`src/rtl/vga_scan_ctrl.sv`:
```
`default_nettype none
// +------------------------------------------------------------------------+
// | vga_scan_ctrl : 640x480@60 VGA scan generator with pixel-clock enable,   |
// |   shared row/col bus, and a two-tick registered pixel/sync path.         |
// |   Optional colour-bar generator: define VGA_TEST_PATTERN_EN.             |
// | Revision: 1.0 - initial release                                          |
// +------------------------------------------------------------------------+
module vga_scan_ctrl #(
  parameter int CLK_DIV  = 4,
  parameter int H_TOTAL  = 800,
  parameter int V_TOTAL  = 525,
  parameter int H_ACTIVE = 640,
  parameter int H_FRONT  = 16,
  parameter int H_SYNC   = 96,
  parameter int V_ACTIVE = 480,
  parameter int V_FRONT  = 10,
  parameter int V_SYNC   = 2
) (
  input  logic        clk,
  input  logic        rst,
  input  logic [11:0] d_in,
  input  logic        test_mode,
  output logic [8:0]  row,
  output logic [9:0]  col,
  output logic        rdn,
  output logic        pix_tick,
  output logic        frame_start,
  output logic        hs,
  output logic        vs,
  output logic [3:0]  r,
  output logic [3:0]  g,
  output logic [3:0]  b
);

  localparam int DW = $clog2(CLK_DIV);
  localparam int HW = ($clog2(H_TOTAL) > 10) ? $clog2(H_TOTAL) : 10;
  localparam int VW = ($clog2(V_TOTAL) > 10) ? $clog2(V_TOTAL) : 10;

  localparam logic [DW-1:0] C_DIV_LAST = DW'(CLK_DIV - 1);
  localparam logic [HW-1:0] C_H_LAST   = HW'(H_TOTAL - 1);
  localparam logic [HW-1:0] C_H_ACT    = HW'(H_ACTIVE);
  localparam logic [HW-1:0] C_H_SYNC_S = HW'(H_ACTIVE + H_FRONT);
  localparam logic [HW-1:0] C_H_SYNC_E = HW'(H_ACTIVE + H_FRONT + H_SYNC);
  localparam logic [VW-1:0] C_V_LAST   = VW'(V_TOTAL - 1);
  localparam logic [VW-1:0] C_V_ACT    = VW'(V_ACTIVE);
  localparam logic [VW-1:0] C_V_SYNC_S = VW'(V_ACTIVE + V_FRONT);
  localparam logic [VW-1:0] C_V_SYNC_E = VW'(V_ACTIVE + V_FRONT + V_SYNC);

  logic [DW-1:0] div_q, div_d;
  logic [HW-1:0] h_q, h_d;
  logic [VW-1:0] v_q, v_d;
  logic          tick_d;
  logic          active_q, active_d;
  logic          hsync_q, hsync_d;
  logic          vsync_q, vsync_d;
  logic [11:0]   pixel_d;

`ifdef VGA_TEST_PATTERN_EN
  logic [11:0]   bar_rgb_d;

  // Eight 80-pixel bars keyed off the column already presented on the bus.
  always_comb begin
    if      (col < 10'd80)  bar_rgb_d = 12'hfff;
    else if (col < 10'd160) bar_rgb_d = 12'hff0;
    else if (col < 10'd240) bar_rgb_d = 12'h0ff;
    else if (col < 10'd320) bar_rgb_d = 12'h0f0;
    else if (col < 10'd400) bar_rgb_d = 12'hf0f;
    else if (col < 10'd480) bar_rgb_d = 12'hf00;
    else if (col < 10'd560) bar_rgb_d = 12'h00f;
    else                    bar_rgb_d = 12'h000;
  end
`else
  logic          w_unused_test_mode;
  assign w_unused_test_mode = test_mode;
`endif

  always_comb begin
    tick_d = (div_q == C_DIV_LAST);
    div_d  = tick_d ? '0 : div_q + 1'b1;
    h_d    = h_q;
    v_d    = v_q;
    if (tick_d) begin
      if (h_q == C_H_LAST) begin
        h_d = '0;
        v_d = (v_q == C_V_LAST) ? '0 : v_q + 1'b1;
      end else begin
        h_d = h_q + 1'b1;
      end
    end
    active_d = (h_q < C_H_ACT) && (v_q < C_V_ACT);
    hsync_d  = (h_q >= C_H_SYNC_S) && (h_q < C_H_SYNC_E);
    vsync_d  = (v_q >= C_V_SYNC_S) && (v_q < C_V_SYNC_E);
`ifdef VGA_TEST_PATTERN_EN
    pixel_d  = active_q ? (test_mode ? bar_rgb_d : d_in) : 12'h000;
`else
    pixel_d  = active_q ? d_in : 12'h000;
`endif
  end

  always_ff @(posedge clk) begin
    if (rst) begin
      div_q       <= '0;
      h_q         <= '0;
      v_q         <= '0;
      pix_tick    <= 1'b0;
      frame_start <= 1'b0;
      row         <= '0;
      col         <= '0;
      rdn         <= 1'b1;
      active_q    <= 1'b0;
      hsync_q     <= 1'b0;
      vsync_q     <= 1'b0;
      hs          <= 1'b1;
      vs          <= 1'b1;
      {r, g, b}   <= 12'h000;
    end else begin
      div_q       <= div_d;
      h_q         <= h_d;
      v_q         <= v_d;
      pix_tick    <= tick_d;
      frame_start <= tick_d && (h_q == '0) && (v_q == '0);
      if (tick_d) begin
        // Stage 0 presents the current coordinate; stage 1 emits the previous one.
        row       <= active_d ? v_q[8:0] : '0;
        col       <= active_d ? h_q[9:0] : '0;
        rdn       <= ~active_d;
        active_q  <= active_d;
        hsync_q   <= hsync_d;
        vsync_q   <= vsync_d;
        hs        <= ~hsync_q;
        vs        <= ~vsync_q;
        {r, g, b} <= pixel_d;
      end
    end
  end

endmodule
`default_nettype wire

```
`config.mk`:
```
export PLATFORM = asap7
export DESIGN_NAME = vga_scan_ctrl
export DESIGN_NICKNAME = d
export VERILOG_FILES = /design/src/rtl/vga_scan_ctrl.sv
export SDC_FILE = /design/constraint.sdc
export NUM_CORES = 1
export LEC_CHECK = 0
export ABC_AREA = 1
export BUFFER_PORTS_ARGS = -buffer_cell BUFx2_ASAP7_75t_R
export CAP_MARGIN = 20
export CORE_ASPECT_RATIO = 1.5
export CORE_MARGIN = 2
export CORE_UTILIZATION = 55
export CORNER = BC
export CTS_CLUSTER_SIZE = 10
export DETAILED_ROUTE_END_ITERATION = 10
export GPL_TIMING_DRIVEN = 0
export PLACE_DENSITY = 0.79
export SYNTH_ARGS = -nofsm -noshare
export SYNTH_HDL_FRONTEND = slang
export SYNTH_SLANG_ARGS = --single-unit
export TNS_END_PERCENT = 30
```
`constraint.sdc`:
```
# times in ps, capacitances in fF
create_clock -name clk -period 251 [get_ports clk]
set_input_delay 50.2 -clock clk [delete_from_list [all_inputs] [get_ports clk]]
set_output_delay 50.2 -clock clk [all_outputs]
set_load 10 [all_outputs]
```
==> reports/metrics.yaml, run 1 <==
status: "finished, final reports clean"
cts_tree: "done"
r2r-end: "col[2]"
cts_setup_buffers: 0
wl_per_cell_um: 1.73
std_cell_rows: 39
ff2ff_path_depth: 5
grtUsageTotal_pct: 6.18
required_ps: 285
fin_ws_ps: 57.8
cts-hold-fix-buffers: 0
initial_core_util_pct: 57.6
synth.avg_cell_area_um2: 0.136
r2r_start: "div_q[0]"
finalSetupTns_ps: 0
min_to: "r[0]"
maxSlewViolCount: 0
whs_ps: 16.6
r2r_slack_ps: 58
finalCritPeriodShare_pct: 77.0
power_density_nw_per_um2: 14000
grt_pass1_wl_um: 1310
ant_nets: 0
synth_area_leaders: "DFFHQNx1 41%, OAI22x1 7.0%, INVx1 5.9%"
min_path_cells: 2
min_from: "d_in[8]"
finClkSkew_ps: 3.80
setup_viol: 0
most-common-layout-cells: "65 x BUFx2, 61 x DFFHQNx1, 59 x INVx1"
yosysTopAreaCell: "DFFHQNx1"
path_clk_slew_ps: 27
synth_cell_types: 30
drive_above_1_share_pct: 34.3
clock-root-buffer: "BUFx2"
fin_crit_ps: 193
routed_wl_um: 803
dpl.cell_count: 447
area_growth_pct: 17.5
nNetsFinal: 395
synthesis.area_um2: 43.6
relSlewSlack_pct: 84.8
htreeDepth: 3
ir_drop_mv: 5.90
final_common_cell: "BUFx2"
vias: 2750
p_leak_uw: 0.0318
ios: 51
io_buffers: 49
rsz0062_at_grt: "false"
dp_hpwl_um: 645
endpoint_kind: "register"
ys_ff_latch: 61
stdcell_count: 463
seq_area_frac_synth_pct: 40.8
finalHoldViolations: 0
cts_buffers: 9
dieArea_um2: 168
die_w_um: 11.3
clock_latency_ps: 47
grt_max_degree: 13
synth_top_area_share_pct: 40.8
synth_cells: 320
drc: 0
core-area_um2: 75.6
critical_path.max_fanout: 10
maxCapViolations: 0
place.gp.congestion: 0.566
fmax_ghz: 5.18
cp-start-kind: "register"
die_y_um: 14.9
vias_per_cell: 5.94
crit_arrival_ps: 227
total_power_uw: 715
grt_pass1_vias: 2793
antenna_cells: 0
yosysWarningCount: 1
clkSinkCount: 61
syn_nets: 335
dr.pass1.iters: 3
pre_cts_slack_ps: 59.6
ctsResizeCount: 0
worst_slew_pin_slew_ps: 48.5
overflow: 0
hp-class: "in2reg"
worstSetupPathType: "reg2reg"
drt-initial-drc-count: 84
clockBufferDepth: 2
==> sequential cells by signal (all words and copies together), names as in the netlist, 2 cells and up <==
name and flops:
div_q 2, r 4, v_q 10, g 4
row 9, b 4, col 10, h_q 10
==> power by group <==
group	internal (µW)	switching (µW)	total [µW]
Sequential	368	3.19	371
Clock	143	158	300
Combinational	15.3	28.4	43.8
==> metrics by stage <==
step / utilization (%) / area [µm²]
floorplan: - / 43.6
global placement: 65.4 / 49.4
detailed placement: 65.4 / 49.4
CTS: 67.7 / 51.2
global route: 67.7 / 51.2
finish: 67.7 / 51.2
==> critical path: stages (launching register included) <==
cell and delay [ps]:
DFFHQNx1 56, NOR2x2 25, NOR2x1 24, INVx2 22
BUFx3 30, OAI22x1 16
==> layout make-up <==
| type | count | area (µm²) |
|---|---|---|
| flip-flops and latches | 61 | 17.8 |
| inverters | 64 | 2.89 |
| clock inverters | 5 | 0.467 |
| clock buffers | 11 | 1.33 |
| repair buffers | 49 | 3.57 |
| plain buffers | 18 | 1.97 |
| well taps | 78 | 2.27 |
| multi-input cells | 177 | 21.0 |
| fillers | 419 | 24.4 |
==> cell families (layout without fill, tap and decap cells) <==
kind of cell / Yosys count / after routing / share of synthesized area (%)
xor gates and xnor gates: 3 / 3 / 1.10
AOI/OAI and AO/OA: 62 / 62 / 17.8
buffers and inverters: 82 / 147 / 11.1
and+or+nand+nor: 112 / 112 / 29.2
DFF: 61 / 61 / 40.8
==> worst max-delay path by stage <==
stage                   from      to  slack [ps]  depth (start not counted)
detailed placement       rst  col[2]          60                          8
floorplan             h_q[1]  v_q[9]          79                          6
finish              div_q[0]  col[2]          58                          5
CTS                 div_q[0]  col[2]          61                          5
global route        div_q[0]  col[2]          52                          5
global placement         rst  col[2]          61                          8
==> Yosys cell counts <==
master / instances
NAND3x1: 6
OA211x2: 1
OAI22x1: 21
AO32x1: 13
INVx1: 59
OA21x2: 3
AND2x2: 10
AND4x1: 5
BUFx6f: 2
AOI21x1: 9
NOR3x1: 9
NOR2x2: 14
BUFx3: 6
AO21x1: 4
AND3x1: 7
NAND2x1: 22
AND2x4: 2
NOR2x1: 27
DFFHQNx1: 61
OR4x1: 1
BUFx12f: 2
OA22x2: 2
NAND2x2: 7
XOR2x2: 3
INVx3: 1
BUFx2: 7
BUFx4f: 1
NAND3x2: 2
INVx2: 4
OAI21x1: 9
==> routing by layer <==
metal / GRT usage (%) / wire length [µm] / part of all wire, % / up-vias
M1: - / - / - / 1147
M2: 10.8 / 271 / 34 / 1456
M3: 13.5 / 440 / 55 / 103
M4: 2.23 / 48 / 6.0 / 44
M5: 3.31 / 43 / 5.4 / 0
M6: 0 / 0 / 0 / 0
M7: 0 / 0 / 0 / -
Note: power is estimated with default switching activity, not from simulation.
==> inputs of run 2 (changes only) <==
Settings changed: CORE_UTILIZATION 55 to 52, PLACE_DENSITY 0.79 to 0.78.
Clock period 251 ps to 159 ps, I/O delays scaled along.
==> reports/metrics.yaml, run 2 (synthesis results as in run 1) <==
dp_hpwl_um: 633
rsz0062_at_grt: "true"
initial_core_util_pct: 54.6
vias: 3089
required_ps: 193
grt_pass1_vias: 2951
wl_per_cell_um: 1.72
die_w_um: 11.5
finalCritPeriodShare_pct: 103
slowest_stage: "DFFHQNx2"
crit_buf_inv: 1
gr-usage-m4_pct: 2.24
ff2ff_path_depth: 7
final_common_cell: "BUFx3"
area_growth_pct: 34.9
r2r_slack_ps: -5
cts_tree: "done"
stdcell_count: 523
hp-class: "in2reg"
crit_arrival_ps: 198
clock_latency_ps: 47
r2r_start: "div_q[1]"
dr_wl_m4_um: 48
pre_cts_slack_ps: -22.4
die_y_um: 15.2
maxCapViolations: 0
p_leak_uw: 0.0422
total_power_uw: 1170
grt_max_degree: 12
ant_nets: 0
violations: "negative setup slack"
antenna_cells: 0
htreeDepth: 3
fin_crit_ps: 164
vias_per_cell: 5.91
multi_input_area_um2: 22.4
worst_slew_pin_slew_ps: 45.8
dpl.cell_count: 449
clock-root-buffer: "BUFx4"
place.gp.congestion: 0.558
worst-path-stages: 7
power_density_nw_per_um2: 20000
nNetsFinal: 453
ir_drop_mv: 8.30
crit_path_cell_trace: "NOR2x2, AND2x4, NAND2x2, NOR2x2, NAND2x2, BUFx12f, OAI22x1"
cpPeakStageDelay_ps: 51
grt_use_m3_pct: 13.5
fill_cells: 368
critical_path.max_fanout: 10
grtUsageTotal_pct: 6.14
finalHoldViolations: 0
drive_above_1_share_pct: 49.7
cts_buffers: 9
endpoint_kind: "register"
fmax_ghz: 6.09
clockBufferDepth: 2
finClkSkew_ps: 2.71
status: "finished, violations left"
cp-start-kind: "register"
setup_viol: 11
overflow: 0
use_m2_pct: 11.0
fin_ws_ps: -5.10
most-common-layout-cells: "61 x BUFx3, 54 x INVx1, 51 x DFFHQNx1"
grt_pass1_wl_um: 1380
drt-initial-drc-count: 62
path_clk_slew_ps: 16
top_regs: "col x10, h_q x10, v_q x10"
worstSetupPathType: "reg2reg"
crit_path_start: "div_q[1]"
dieArea_um2: 175
top_usage_layer: "M3"
io_buffers: 49
regArea_um2: 17.9
dr.pass1.iters: 3
crit_path_end: "col[3]"
core-area_um2: 79.9
routed_wl_um: 898
wl_m3_um: 505
ios: 51
cp_top_family: "simple AND/OR/NAND/NOR gates"
drt-m2-wl_um: 303
maxSlewViolCount: 0
relSlewSlack_pct: 85.7
drc: 0
std_cell_rows: 40
clkSinkCount: 61
r2r-end: "col[3]"
run 2: changes by cell type in the layout (fill, tap and decap cells not counted), sizes merged:
cell	previous run	this run
INV	69	68
BUF	78	137
run 2: repair_timing:
action,in CTS,in global routing
setup buffers,20,26
hold buffers,9,4
hold endpoints to repair,9,4
pin swaps,16,29
endpoints found under the setup margin,36,56
resized for setup,20,40
run 2: how the worst min path moves through the flow:
stage | startpoint | to | slack, ps | depth (start not counted)
after CTS | d_in[2] | b[2] | 0.09 | 2
after global placement | active_q | active_q | 35 | 1
after global routing | d_in[8] | r[0] | 10 | 3
after floorplan | rst | v_q[2] | 27 | 1
after detailed placement | active_q | active_q | 35 | 1
final | rst | v_q[2] | 12 | 3
run 2: final cells by class:
cell class / instances / share of cell area (%)
multi-input cells: 177 / 38.0
flip-flops and latches: 61 / 30.5
repair buffers: 108 / 15.6
inverters: 64 / 5.11
well taps: 80 / 3.97
plain buffers: 17 / 3.54
clock buffers: 12 / 2.70
clock inverters: 4 / 0.545
run 2: per-stage QoR:
step	area, µm²	utilization, %	hold slack [ps]	setup TNS (ps)
finish	58.8	73.6	12.1	-25.0
floorplan	43.7	-	26.5	-139
CTS	54.9	68.6	0.0852	-23.0
global route	58.8	73.6	9.75	-130
global placement	49.6	62.1	35.1	-531
detailed placement	49.6	62.1	35.3	-586
run 2: layer usage:
layer	up-vias	share of wire, %
M7	-	0
M6	0	0
M5	0	4.5
M4	48	5.3
M3	119	56
M2	1663	34
M1	1259	-
run 2: power by group:
part	switching [µW]	internal, µW
Combinational	52.6	38.7
Clock	231	263
Sequential	4.59	584
Total	288	886
run 2: worst min-delay path, stage by stage:
cell and delay, ps:
BUFx2 10, BUFx2 19, AOI21x1 8
==> inputs of run 3 (changes only) <==
Settings changed: PLACE_DENSITY 0.78 to default, PLACE_DENSITY_LB_ADDON from default to 0.25.
==> reports/metrics.yaml, run 3 (synthesis results as in run 1) <==
clkSinkCount: 61
grtUsageTotal_pct: 6.11
cts_tree: "done"
regArea_um2: 17.9
wl_per_cell_um: 1.73
path_clk_slew_ps: 17
required_ps: 198
worstSetupPathType: "reg2reg"
die_w_um: 11.5
critical_path.max_fanout: 7
ir_drop_mv: 9.34
worst_slew_pin_slew_ps: 44.1
vias: 3000
routed_wl_um: 887
ios: 51
status: "finished, violations left"
rsz0062_at_grt: "true"
drt-initial-drc-count: 84
initial_core_util_pct: 54.6
r2r_slack_ps: -4
area_growth_pct: 33.3
grt_pass1_vias: 2896
pre_cts_slack_ps: -23.1
fill_cells: 404
finalCritPeriodShare_pct: 102
dp_hpwl_um: 634
maxSlewViolCount: 0
relSlewSlack_pct: 86.2
p_leak_uw: 0.0413
overflow: 0
wl_m3_um: 508
crit_arrival_ps: 201
total_power_uw: 1290
endpoint_kind: "register"
dieArea_um2: 175
drive_above_1_share_pct: 47.9
setup_viol: 4
vias_per_cell: 5.86
place.gp.congestion: 0.563
ant_nets: 0
cp-start-kind: "register"
io_buffers: 49
finalHoldViolations: 0
clock-root-buffer: "BUFx4"
finClkSkew_ps: 3.32
fin_ws_ps: -3.74
grt_max_degree: 12
grt_pass1_wl_um: 1370
violations: "negative setup slack"
hp-class: "in2reg"
ff2ff_path_depth: 6
die_y_um: 15.2
htreeDepth: 3
std_cell_rows: 40
final_common_cell: "INVx1"
fin_crit_ps: 163
min_path_cells: 3
core-area_um2: 79.9
clock_latency_ps: 47
drc: 0
most-common-layout-cells: "54 x INVx1, 52 x BUFx3, 50 x DFFHQNx1"
drt-m2-wl_um: 288
power_density_nw_per_um2: 22200
top_regs: "col x10, h_q x10, v_q x10"
maxCapViolations: 0
antenna_cells: 0
nNetsFinal: 442
cts_buffers: 9
dr_wl_m4_um: 48
multi_input_area_um2: 22.0
whs_ps: 11.2
dr.pass1.iters: 4
fmax_ghz: 6.14
clockBufferDepth: 2
-- run 3: cell count changes in the layout (fill, tap and decap cells not counted), moves of 2 or more --
cell,before,now
BUFx4f,6,3
NOR2x2,20,18
NOR2x1,21,23
INVx3,5,2
BUFx3,61,52
-- run 3: critical path, cell delays in order, from the launching register on --
cell and delay, ps:
DFFHQNx2 54, NOR2x2 18, NAND3x2 19, NOR2x2 22
NAND2x2 18, AOI21x1 12, NOR2x2 8
-- run 3: layout make-up --
type | instances | area share, %
Inverter | 64 | 5.14
Buffer | 17 | 3.74
Clock buffer | 14 | 3.89
Tap cell | 80 | 4.01
Sequential cell | 61 | 30.9
Clock inverter | 2 | 0.301
Multi-Input combinational cell | 177 | 37.9
Timing Repair Buffer | 97 | 14.2
-- run 3: power breakdown --
part           leakage, µW  total (µW)  internal [µW]  switching [µW]
clock              0.00213         610            382             229
combinational       0.0287        91.8           39.1            52.6
sequential          0.0104         589            584            4.20
total               0.0413        1290           1010             285
-- run 3: timing repair --
item	CTS	global route
setup buffers	20	14
gates resized for setup	23	33
hold buffers	2	11
endpoints found under the setup margin	39	54
hold endpoints to repair	2	11
gates cloned	0	1
pin swaps	14	17
-- run 3: per-stage QoR --
| stage | instances | setup TNS, ps | util (%) | cell area (µm²) |
|---|---|---|---|---|
| 2_1_floorplan | 320 | -139 | - | 43.7 |
| 3_3_place_gp | 449 | -554 | 62.1 | 49.6 |
| 3_5_place_dp | 449 | -613 | 62.1 | 49.6 |
| 4_1_cts | 487 | -6.02 | 69.0 | 55.1 |
| 5_1_grt | 512 | -52.7 | 72.7 | 58.1 |
| 6_report | 512 | -7.67 | 72.7 | 58.1 |
-- run 3: layer usage --
layer  part of all wire [%]  track usage, %  vias to the layer above
M1                        -               -                     1239
M2                       32            10.5                     1590
M3                       57            14.1                      125
M4                      5.4            2.31                       46
M5                      4.7            2.64                        0
M6                        0               0                        0
M7                        0               0                        -
-- run 3: worst paths after layout --
kind	startpoint	end
min reg2reg	row[4]	row[4]
max	h_q[9]	v_q[9]
max reg2reg	h_q[9]	v_q[9]
min	rst	v_q[2]
